`src/rtl/fmn_axi_arbiter_pkg.sv`:
```
// Shared definitions for the FMN 8-to-1 AXI4 arbiter: port count, grant index type,
// and the read/write path state encodings.
package fmn_axi_arbiter_pkg;

  localparam int FMN_NUM_PORTS = 8;
  localparam int FMN_IDX_W     = 3;

  typedef logic [FMN_IDX_W-1:0] port_idx_t;

  typedef enum logic [1:0] {
    W_IDLE = 2'd0,
    W_ADDR = 2'd1,
    W_DATA = 2'd2,
    W_RESP = 2'd3
  } wstate_e;

  typedef enum logic [1:0] {
    R_IDLE = 2'd0,
    R_ADDR = 2'd1,
    R_DATA = 2'd2
  } rstate_e;

  // Round-robin pointer advance; the 3-bit width makes 7 wrap to 0.
  function automatic port_idx_t next_ptr(input port_idx_t grant);
    return grant + port_idx_t'(1);
  endfunction

endpackage

```
`src/rtl/fmn_axi_arbiter_rr.sv`:
```
// Combinational round-robin pick: first requesting index at or after ptr_i,
// searching upward with wrap from 7 to 0.
module fmn_rr_arbiter
  import fmn_axi_arbiter_pkg::*;
(
  input  logic [7:0] req_i,
  input  logic [2:0] ptr_i,
  input  logic       en_i,
  output logic [2:0] idx_o,
  output logic       any_req_o
);

  always_comb begin
    logic [2:0] cand;
    idx_o     = ptr_i;
    any_req_o = 1'b0;
    cand      = ptr_i;
    // Walk from farthest offset down so the nearest requester wins last.
    for (int i = FMN_NUM_PORTS - 1; i >= 0; i--) begin
      cand = ptr_i + 3'(i);
      if (en_i && req_i[cand]) begin
        idx_o     = cand;
        any_req_o = 1'b1;
      end
    end
  end

endmodule

```
`src/rtl/fmn_axi_arbiter.sv`:
```
// Merges eight vectored AXI4 slave ports onto one master port with independent
// round-robin arbitration on the write and read paths, one transaction per path.
module fmn_axi_arbiter
  import fmn_axi_arbiter_pkg::*;
#(
  parameter int NUM_PORTS  = 8,
  parameter int ADDR_WIDTH = 32,
  parameter int DATA_WIDTH = 32,
  parameter int ID_WIDTH   = 1
) (
  input  logic                               aclk,
  input  logic                               aresetn,
  // Vectored slave side, port k in slice k
  input  logic [NUM_PORTS*ADDR_WIDTH-1:0]    SN_awaddr,
  input  logic [NUM_PORTS*8-1:0]             SN_awlen,
  input  logic [NUM_PORTS*3-1:0]             SN_awsize,
  input  logic [NUM_PORTS*2-1:0]             SN_awburst,
  input  logic [NUM_PORTS*ID_WIDTH-1:0]      SN_awid,
  input  logic [NUM_PORTS-1:0]               SN_awvalid,
  output logic [NUM_PORTS-1:0]               SN_awready,
  input  logic [NUM_PORTS*DATA_WIDTH-1:0]    SN_wdata,
  input  logic [NUM_PORTS*DATA_WIDTH/8-1:0]  SN_wstrb,
  input  logic [NUM_PORTS-1:0]               SN_wlast,
  input  logic [NUM_PORTS-1:0]               SN_wvalid,
  output logic [NUM_PORTS-1:0]               SN_wready,
  output logic [NUM_PORTS*2-1:0]             SN_bresp,
  output logic [NUM_PORTS*ID_WIDTH-1:0]      SN_bid,
  output logic [NUM_PORTS-1:0]               SN_bvalid,
  input  logic [NUM_PORTS-1:0]               SN_bready,
  input  logic [NUM_PORTS*ADDR_WIDTH-1:0]    SN_araddr,
  input  logic [NUM_PORTS*8-1:0]             SN_arlen,
  input  logic [NUM_PORTS*3-1:0]             SN_arsize,
  input  logic [NUM_PORTS*2-1:0]             SN_arburst,
  input  logic [NUM_PORTS*ID_WIDTH-1:0]      SN_arid,
  input  logic [NUM_PORTS-1:0]               SN_arvalid,
  output logic [NUM_PORTS-1:0]               SN_arready,
  output logic [NUM_PORTS*DATA_WIDTH-1:0]    SN_rdata,
  output logic [NUM_PORTS*2-1:0]             SN_rresp,
  output logic [NUM_PORTS*ID_WIDTH-1:0]      SN_rid,
  output logic [NUM_PORTS-1:0]               SN_rlast,
  output logic [NUM_PORTS-1:0]               SN_rvalid,
  input  logic [NUM_PORTS-1:0]               SN_rready,
  // Single master side
  output logic [ADDR_WIDTH-1:0]              M_awaddr,
  output logic [7:0]                         M_awlen,
  output logic [2:0]                         M_awsize,
  output logic [1:0]                         M_awburst,
  output logic [ID_WIDTH-1:0]                M_awid,
  output logic                               M_awvalid,
  input  logic                               M_awready,
  output logic [DATA_WIDTH-1:0]              M_wdata,
  output logic [DATA_WIDTH/8-1:0]            M_wstrb,
  output logic                               M_wlast,
  output logic                               M_wvalid,
  input  logic                               M_wready,
  input  logic [1:0]                         M_bresp,
  input  logic [ID_WIDTH-1:0]                M_bid,
  input  logic                               M_bvalid,
  output logic                               M_bready,
  output logic [ADDR_WIDTH-1:0]              M_araddr,
  output logic [7:0]                         M_arlen,
  output logic [2:0]                         M_arsize,
  output logic [1:0]                         M_arburst,
  output logic [ID_WIDTH-1:0]                M_arid,
  output logic                               M_arvalid,
  input  logic                               M_arready,
  input  logic [DATA_WIDTH-1:0]              M_rdata,
  input  logic [1:0]                         M_rresp,
  input  logic [ID_WIDTH-1:0]                M_rid,
  input  logic                               M_rlast,
  input  logic                               M_rvalid,
  output logic                               M_rready,
  // Debug visibility of both path FSMs and their pointers
  output logic [1:0]                         dbg_wstate_o,
  output logic [1:0]                         dbg_rstate_o,
  output logic [2:0]                         dbg_wptr_o,
  output logic [2:0]                         dbg_rptr_o
);

  localparam int SW = DATA_WIDTH / 8;

  // Handshakes: a beat transfers on a cycle where valid && ready; valid never waits
  // on ready, and only the granted slice ever sees ready/valid driven from this block.

  wstate_e   wstate_q, wstate_d;
  rstate_e   rstate_q, rstate_d;
  port_idx_t wgrant_q, wgrant_d, wptr_q, wptr_d;
  port_idx_t rgrant_q, rgrant_d, rptr_q, rptr_d;
  port_idx_t w_idx, r_idx;
  logic      w_any, r_any;

  fmn_rr_arbiter u_warb (
    .req_i     (SN_awvalid),
    .ptr_i     (wptr_q),
    .en_i      (wstate_q == W_IDLE),
    .idx_o     (w_idx),
    .any_req_o (w_any)
  );

  fmn_rr_arbiter u_rarb (
    .req_i     (SN_arvalid),
    .ptr_i     (rptr_q),
    .en_i      (rstate_q == R_IDLE),
    .idx_o     (r_idx),
    .any_req_o (r_any)
  );

  always_ff @(posedge aclk or negedge aresetn) begin
    if (!aresetn) begin
      wstate_q <= W_IDLE;
      wgrant_q <= '0;
      wptr_q   <= '0;
      rstate_q <= R_IDLE;
      rgrant_q <= '0;
      rptr_q   <= '0;
    end else begin
      wstate_q <= wstate_d;
      wgrant_q <= wgrant_d;
      wptr_q   <= wptr_d;
      rstate_q <= rstate_d;
      rgrant_q <= rgrant_d;
      rptr_q   <= rptr_d;
    end
  end

  // Payload muxing is unconditional; only valid/ready depend on the state.
  assign M_awaddr  = SN_awaddr [int'(wgrant_q)*ADDR_WIDTH +: ADDR_WIDTH];
  assign M_awlen   = SN_awlen  [int'(wgrant_q)*8 +: 8];
  assign M_awsize  = SN_awsize [int'(wgrant_q)*3 +: 3];
  assign M_awburst = SN_awburst[int'(wgrant_q)*2 +: 2];
  assign M_awid    = SN_awid   [int'(wgrant_q)*ID_WIDTH +: ID_WIDTH];
  assign M_wdata   = SN_wdata  [int'(wgrant_q)*DATA_WIDTH +: DATA_WIDTH];
  assign M_wstrb   = SN_wstrb  [int'(wgrant_q)*SW +: SW];
  assign M_wlast   = SN_wlast  [wgrant_q];
  assign M_araddr  = SN_araddr [int'(rgrant_q)*ADDR_WIDTH +: ADDR_WIDTH];
  assign M_arlen   = SN_arlen  [int'(rgrant_q)*8 +: 8];
  assign M_arsize  = SN_arsize [int'(rgrant_q)*3 +: 3];
  assign M_arburst = SN_arburst[int'(rgrant_q)*2 +: 2];
  assign M_arid    = SN_arid   [int'(rgrant_q)*ID_WIDTH +: ID_WIDTH];

  assign SN_bresp = {NUM_PORTS{M_bresp}};
  assign SN_bid   = {NUM_PORTS{M_bid}};
  assign SN_rdata = {NUM_PORTS{M_rdata}};
  assign SN_rresp = {NUM_PORTS{M_rresp}};
  assign SN_rid   = {NUM_PORTS{M_rid}};
  assign SN_rlast = {NUM_PORTS{M_rlast}};

  always_comb begin
    wstate_d   = wstate_q;
    wgrant_d   = wgrant_q;
    wptr_d     = wptr_q;
    M_awvalid  = 1'b0;
    M_wvalid   = 1'b0;
    M_bready   = 1'b0;
    SN_awready = '0;
    SN_wready  = '0;
    SN_bvalid  = '0;
    case (wstate_q)
      W_IDLE: begin
        if (w_any) begin
          wgrant_d = w_idx;
          wstate_d = W_ADDR;
        end
      end
      W_ADDR: begin
        M_awvalid            = SN_awvalid[wgrant_q];
        SN_awready[wgrant_q] = M_awready;
        if (SN_awvalid[wgrant_q] && M_awready) wstate_d = W_DATA;
      end
      W_DATA: begin
        M_wvalid            = SN_wvalid[wgrant_q];
        SN_wready[wgrant_q] = M_wready;
        if (SN_wvalid[wgrant_q] && M_wready && SN_wlast[wgrant_q]) wstate_d = W_RESP;
      end
      W_RESP: begin
        SN_bvalid[wgrant_q] = M_bvalid;
        M_bready            = SN_bready[wgrant_q];
        if (M_bvalid && SN_bready[wgrant_q]) begin
          wstate_d = W_IDLE;
          wptr_d   = next_ptr(wgrant_q);
        end
      end
      default: wstate_d = W_IDLE;
    endcase
  end

  always_comb begin
    rstate_d   = rstate_q;
    rgrant_d   = rgrant_q;
    rptr_d     = rptr_q;
    M_arvalid  = 1'b0;
    M_rready   = 1'b0;
    SN_arready = '0;
    SN_rvalid  = '0;
    case (rstate_q)
      R_IDLE: begin
        if (r_any) begin
          rgrant_d = r_idx;
          rstate_d = R_ADDR;
        end
      end
      R_ADDR: begin
        M_arvalid            = SN_arvalid[rgrant_q];
        SN_arready[rgrant_q] = M_arready;
        if (SN_arvalid[rgrant_q] && M_arready) rstate_d = R_DATA;
      end
      R_DATA: begin
        SN_rvalid[rgrant_q] = M_rvalid;
        M_rready            = SN_rready[rgrant_q];
        if (M_rvalid && SN_rready[rgrant_q] && M_rlast) begin
          rstate_d = R_IDLE;
          rptr_d   = next_ptr(rgrant_q);
        end
      end
      default: rstate_d = R_IDLE;
    endcase
  end

  assign dbg_wstate_o = wstate_q;
  assign dbg_rstate_o = rstate_q;
  assign dbg_wptr_o   = wptr_q;
  assign dbg_rptr_o   = rptr_q;

endmodule

```
`config.mk`:
```
export PLATFORM = asap7
export DESIGN_NAME = fmn_axi_arbiter
export DESIGN_NICKNAME = d
export VERILOG_FILES = /design/src/rtl/fmn_axi_arbiter_pkg.sv /design/src/rtl/fmn_axi_arbiter_rr.sv /design/src/rtl/fmn_axi_arbiter.sv
export SDC_FILE = /design/constraint.sdc
export NUM_CORES = 1
export LEC_CHECK = 0
export BUFFER_PORTS_ARGS = -buffer_cell BUFx4_ASAP7_75t_R
export CAP_MARGIN = 20
export CORE_AREA = 1 1 54.1 54.3
export CORNER = BC
export DETAILED_ROUTE_END_ITERATION = 6
export DIE_AREA = 0 0 55.1 55.3
export MAX_ROUTING_LAYER = M5
export PLACE_DENSITY = 0.3
export SYNTH_ARGS = -nofsm -noshare
export SYNTH_HDL_FRONTEND = slang
export SYNTH_SLANG_ARGS = --single-unit
```
`constraint.sdc`:
```
# times in ps, capacitances in fF
create_clock -name aclk -period 368 [get_ports aclk]
set_input_delay 36.8 -clock aclk [delete_from_list [all_inputs] [get_ports aclk]]
set_output_delay 36.8 -clock aclk [all_outputs]
set_load 1 [all_outputs]
```
==> results_dict.tcl, run 1 <==
set metrics [dict create \
    grt_pass1_wl_mm 22.04 \
    io_pins 1614 \
    crit_slowest_cell "OA211x2" \
    core_area_um2 2821 \
    dp_slack_ps 35.43 \
    hold_class "primary input to asynchronous set/reset pin" \
    fin_crit_sh_pct 98.11 \
    drv_cap 0 \
    path_common_cell "BUFx6f" \
    cts-htree-levels 1 \
    grt_pass1_vias 23740 \
    synth_commonest_cells "AO21x1 (535), BUFx2 (501), AND2x2 (302)" \
    critical_path_arrival_ps 324 \
    rsz0062_at_grt "true" \
    dp_hpwl_mm 15.04 \
    cts_tree "built" \
    layout-drive-gt1-share_pct 66.93 \
    max-slew-margin-rel_pct 20.36 \
    drv_slew 0 \
    netlist.area_leader.share_pct 23.44 \
    routed_wl_mm 17.52 \
    dr.pass1.iters 4 \
    syn2layout_area_growth_pct 59.43 \
    crit_buf_inv 3 \
    cts_num_sinks 16 \
    fp.dieArea_um2 3047 \
    p_per_area_nw_per_um2 23820 \
    clockRootBuffer "BUFx16f" \
    synth_cell_type_count 43 \
    drc 0 \
    place_inst 3513 \
    synthesis.area_um2 199.6 \
    insertedDiodeCount 0 \
    clock_latency_ps 31 \
    crit_type "flop to output port" \
    avgSynthCellArea_um2 0.09607 \
    yosysSeqAreaShare_pct 3.038 \
    layout.cells.non_filler 3520 \
    synth_area_leaders "AO21x1 (23%), BUFx2 (18%), AND2x2 (13%)" \
    gr-total-overflow 0 \
    clk_pin_slew_worst_paths_ps 10 \
    ctsHoldBuffers 0 \
    numPortBuffers 1271 \
    critical_path.max_fanout 68 \
    place_area_um2 316.7 \
    start_kind "flop" \
    fin_crit_ps 361.1 \
    drtIter0Drc 635 \
    yosys_warnings 1 \
    finalPower_mw 7.582 \
    path_cells "BUFx6f -> BUFx6f -> OA211x2 -> AO21x1 -> OA21x2 -> BUFx4" \
    setup_ws_ps 6.940 \
    skew_ps 1.372 \
    dieWidth_um 55.10 \
    vias 25680 \
    status "finished, final reports clean" \
    worstPathRequired_ps 331 \
    yosysMostFrequentCell "AO21x1" \
    final_antenna_net_count 0 \
    tightest_slew_ps 254.9 \
    nets 4047 \
    tns_ps 0 \
    crit_path_end_kind "output port" \
    max_stage_delay_ps 81 \
    ys_ff_latch 16 \
    num_rows 197 \
    clock_path_buffers 2 \
    async_flop_share_pct 100.0 \
    crit_family "compound AO/OA/AOI/OAI gates" \
    p_leak_nw 203.8 \
    synth_flop_cell "DFFASRHQNx1" \
    gp_congestion 0.6678 \
    fmax_mhz 2770 \
    fin_area_um2 318.3 \
    vias_per_cell 7.296 \
    start_util_pct 7.078 \
    die_y_um 55.30 \
    grtUsageTotal_pct 8.423 \
    grt_start_max_net_pins 96 \
    ir_worst_vdd_uv 5764 \
    yosysTopAreaCell "AO21x1" \
    numCtsBuffers 3 \
    syn_inst 2078 \
    finalSetupViolations 0 \
    hold_viol_final 0 \
    wire_per_inst_um 4.976 \
]
what timing repair did:
action / CTS / global route
gates cloned: 0 / 0
setup buffers: 0 / 4
setup endpoints to repair: 5 / 25
pin swaps: 0 / 1
gates resized for setup: 1 / 3
registers in the layout (all words and copies together), names as in the netlist:
name and cells:
dbg_rptr_o 3, dbg_rstate_o 2, dbg_wptr_o 3, dbg_wstate_o 2, rgrant_q 3, wgrant_q 3
worst register-to-register path, stage by stage (launching register included):
cell and delay, ps:
DFFASRHQNx1 41, BUFx6f 17, INVx2 7, BUFx6f 22, AO221x1 122, OA21x2 22
AND2x2 33, OAI21x1 12, OA21x2 18
stage by stage:
| stage | util [%] | hold slack, ps |
|---|---|---|
| finish | 11.28 | 11.44 |
| global route | 11.28 | 12.37 |
| CTS | 11.26 | 11.12 |
| detailed placement | 11.23 | 45.25 |
| global placement | 11.23 | 45.35 |
| floorplan | - | 19.90 |
cell families after synthesis:
| group | share of synthesized area [%] |
|---|---|
| AOI/OAI and AO/OA | 53.87 |
| xor gates and xnor gates | 1.220 |
| buffers and inverters | 19.97 |
| DFF | 3.038 |
| other | 0.02191 |
| and+or+nand+nor | 21.88 |
power by group:
part	switching [mW]	internal, mW	total (mW)
logic	3.34	3.97	7.31
registers	0.0454	0.124	0.170
clock network	0.0298	0.0742	0.104
cell usage in the layout, fill, tap and decap left out, drive strengths merged:
master / count
AOI211: 4
AND4: 10
INV: 41
OA22: 2
TIEHI: 16
OAI21: 10
AO31: 1
OR3: 26
OA211: 69
AND5: 2
AOI21: 10
NAND2: 37
OR2: 38
NOR3: 3
BUF: 1345
AND2: 302
AND3: 42
OR4: 13
XNOR2: 13
AO222: 47
OA21: 128
NAND3: 2
AOI22: 4
OA33: 1
AO22: 78
AO221: 114
AO21: 535
AO32: 1
OAI22: 1
DFFASRHQN: 16
NOR2: 14
XOR2: 2
per-layer routing:
metal | track usage, % | vias up | routed length (um)
M3 | 10.15 | 2163 | 6330
M7 | - | - | 0
M5 | 4.066 | 0 | 1930
M4 | 4.009 | 1263 | 2329
M2 | 14.28 | 13230 | 6927
M1 | - | 9022 | -
M6 | - | 0 | 0
final timing paths:
kind / slack [ps] / endpoint / start / cells past startpoint
max reg2reg: 58 / dbg_wptr_o[1]$_DFFE_PN0P_ / wgrant_q[0]$_DFFE_PN0P_ / 8
max: 7 / M_awburst[0] / wgrant_q[0]$_DFFE_PN0P_ / 6
min in group aclk: 35 / dbg_rstate_o[0]$_DFFE_PN0P_ / M_arready / 3
max in group asynchronous: 344 / dbg_wptr_o[1]$_DFFE_PN0P_ / aresetn / 1
min: 11 / dbg_rstate_o[1]$_DFFE_PN0P_ / aresetn / 1
min reg2reg: 73 / dbg_wstate_o[1]$_DFFE_PN0P_ / dbg_wstate_o[1]$_DFFE_PN0P_ / 3
final cells by class:
cell class / instances / area, um2
Multi-Input combinational cell: 1509 / 153.7
Tap cell: 593 / 17.29
Fill cell: 11360 / 2502
Clock buffer: 3 / 0.9623
Tie cell: 16 / 0.6998
Inverter: 41 / 1.954
Sequential cell: 16 / 6.065
Timing Repair Buffer: 1342 / 137.6
Note: power is estimated with default switching activity, not from simulation.
==> run 2: changes to the inputs <==
--- a/config.mk
+++ b/config.mk
@@ -7,12 +7,15 @@
 export LEC_CHECK = 0
 export BUFFER_PORTS_ARGS = -buffer_cell BUFx4_ASAP7_75t_R
 export CAP_MARGIN = 20
-export CORE_AREA = 1 1 54.1 54.3
+export CELL_PAD_IN_SITES_DETAIL_PLACEMENT = 0
+export CELL_PAD_IN_SITES_GLOBAL_PLACEMENT = 1
+export CORE_AREA = 0.8 0.8 54.6 54.8
 export CORNER = BC
 export DETAILED_ROUTE_END_ITERATION = 6
-export DIE_AREA = 0 0 55.1 55.3
+export DIE_AREA = 0 0 55.4 55.6
 export MAX_ROUTING_LAYER = M5
-export PLACE_DENSITY = 0.3
+export PLACE_DENSITY = 0.32
+export REMOVE_ABC_BUFFERS = 1
 export SYNTH_ARGS = -nofsm -noshare
 export SYNTH_HDL_FRONTEND = slang
 export SYNTH_SLANG_ARGS = --single-unit
==> results_dict.tcl, run 2 (synthesized netlist as in run 1, its figures left out) <==
set metrics [dict create \
    status "finished, final reports clean" \
    place_inst 3543 \
    finalSetupViolations 0 \
    gp_congestion 0.6310 \
    p_per_area_nw_per_um2 23970 \
    grt_pass1_wl_mm 24.69 \
    cts_num_sinks 16 \
    dr.pass1.iters 4 \
    vias 26030 \
    p_leak_nw 205.8 \
    fin_area_um2 320.8 \
    hold_class "primary input to asynchronous set/reset pin" \
    final_antenna_net_count 0 \
    dp_hpwl_mm 17.20 \
    hold_viol_final 0 \
    critical_path_arrival_ps 305 \
    rsz0062_at_grt "false" \
    tightest_slew_ps 273.2 \
    drtIter0Drc 641 \
    vias_per_cell 7.335 \
    syn2layout_area_growth_pct 60.70 \
    fin_crit_ps 341.5 \
    nets 4070 \
    cts-htree-levels 1 \
    skew_ps 1.818 \
    crit_family "compound AO/OA/AOI/OAI gates" \
    finalPower_mw 7.689 \
    io_pins 1614 \
    holdWs_ps 8.603 \
    drv_cap 0 \
    final_common_cell "BUFx4" \
    start_util_pct 6.908 \
    ir_worst_vdd_uv 5457 \
    clock_latency_ps 34 \
    final_util_pct 11.10 \
    core_area_um2 2890 \
    fp.dieArea_um2 3080 \
    clk_pin_slew_worst_paths_ps 12 \
    cts_tree "built" \
    grt_pass1_vias 24730 \
    crit_path_end_kind "output port" \
    layout-drive-gt1-share_pct 67.19 \
    worstPathRequired_ps 331 \
    grtUsageTotal_pct 9.513 \
    drc 0 \
    max_stage_delay_ps 42 \
    crit_buf_inv 4 \
    path_cells "BUFx6f -> INVx2 -> BUFx6f -> AO21x1 -> AO221x1 -> OA21x2 -> BUFx4" \
    place_area_um2 319.0 \
    routed_wl_mm 19.83 \
    numCtsBuffers 3 \
    start_kind "flop" \
    critical_path.max_fanout 56 \
    numPortBuffers 1271 \
    grt_start_max_net_pins 59 \
    max-slew-margin-rel_pct 14.62 \
    wire_per_inst_um 5.588 \
    dieWidth_um 55.40 \
    drv_slew 0 \
    clock_path_buffers 2 \
    insertedDiodeCount 0 \
    fmax_mhz 2928 \
    layout_common_cells "BUFx4 (1271), AO21x1 (534), AND2x2 (300)" \
    clockRootBuffer "BUFx16f" \
    fin_crit_sh_pct 92.79 \
    die_y_um 55.60 \
    crit_slowest_cell "DFFASRHQNx1" \
    gr-total-overflow 0 \
    layout.cells.non_filler 3549 \
    crit_type "flop to output port" \
    ctsHoldBuffers 0 \
    num_rows 199 \
    path_common_cell "BUFx6f" \
]
==> run 2: changes by cell type in the layout (fill, tap and decap cells not counted), sizes merged <==
cell and delta:
BUF +23
==> run 2: stage by stage <==
stage / setup slack [ps] / TNS, ps
6_report: 26.52 / 0
5_1_grt: 0.8002 / 0
4_1_cts: 8.317 / 0
3_5_place_dp: 36.23 / 0
3_3_place_gp: 34.69 / 0
2_1_floorplan: -716.0 / -87068
==> run 2: area by class of cell <==
| cell class | count | area (um2) |
|---|---|---|
| Tap cell | 599 | 17.47 |
| Clock buffer | 3 | 0.9623 |
| Fill cell | 11750 | 2569 |
| Sequential cell | 16 | 6.065 |
| Multi-Input combinational cell | 1509 | 153.8 |
| Inverter | 41 | 1.954 |
| Tie cell | 16 | 0.6998 |
| Timing Repair Buffer | 1365 | 139.8 |
==> run 2: per-layer routing <==
layer | part of all wire (%) | wire, um | global-route usage, %
M6 | 0 | 0 | -
M7 | 0 | 0 | -
M4 | 17 | 3404 | 6.766
M5 | 8.3 | 1638 | 3.091
M3 | 41 | 8053 | 13.08
M2 | 34 | 6734 | 13.43
==> run 2: timing repair <==
action	in CTS	in global routing
pin swaps	2	3
setup buffers	1	1
gates cloned	0	0
endpoints found under the setup margin	5	29
gates resized for setup	3	8
==> run 2: worst paths after layout <==
check | end | slack, ps | cells past startpoint | from
max in group asynchronous | dbg_wptr_o[2]$_DFFE_PN0P_ | 339 | 1 | aresetn
min in group aclk | dbg_rstate_o[0]$_DFFE_PN0P_ | 32 | 3 | M_arready
worst max register to register | wgrant_q[0]$_DFFE_PN0P_ | 69 | 9 | dbg_wptr_o[1]$_DFFE_PN0P_
worst min-delay path | rgrant_q[1]$_DFFE_PN0P_ | 9 | 1 | aresetn
worst min register to register | dbg_wptr_o[0]$_DFFE_PN0P_ | 69 | 2 | wgrant_q[0]$_DFFE_PN0P_
worst max-delay path | M_wdata[23] | 27 | 7 | wgrant_q[2]$_DFFE_PN0P_
==> run 2: report_power, final <==
group | leakage, nW | switching (mW) | internal, mW
combinational | 203 | 3.37 | 4.04
clock | 0.978 | 0.0363 | 0.0742
sequential | 1.91 | 0.0464 | 0.124
total | 206 | 3.45 | 4.24
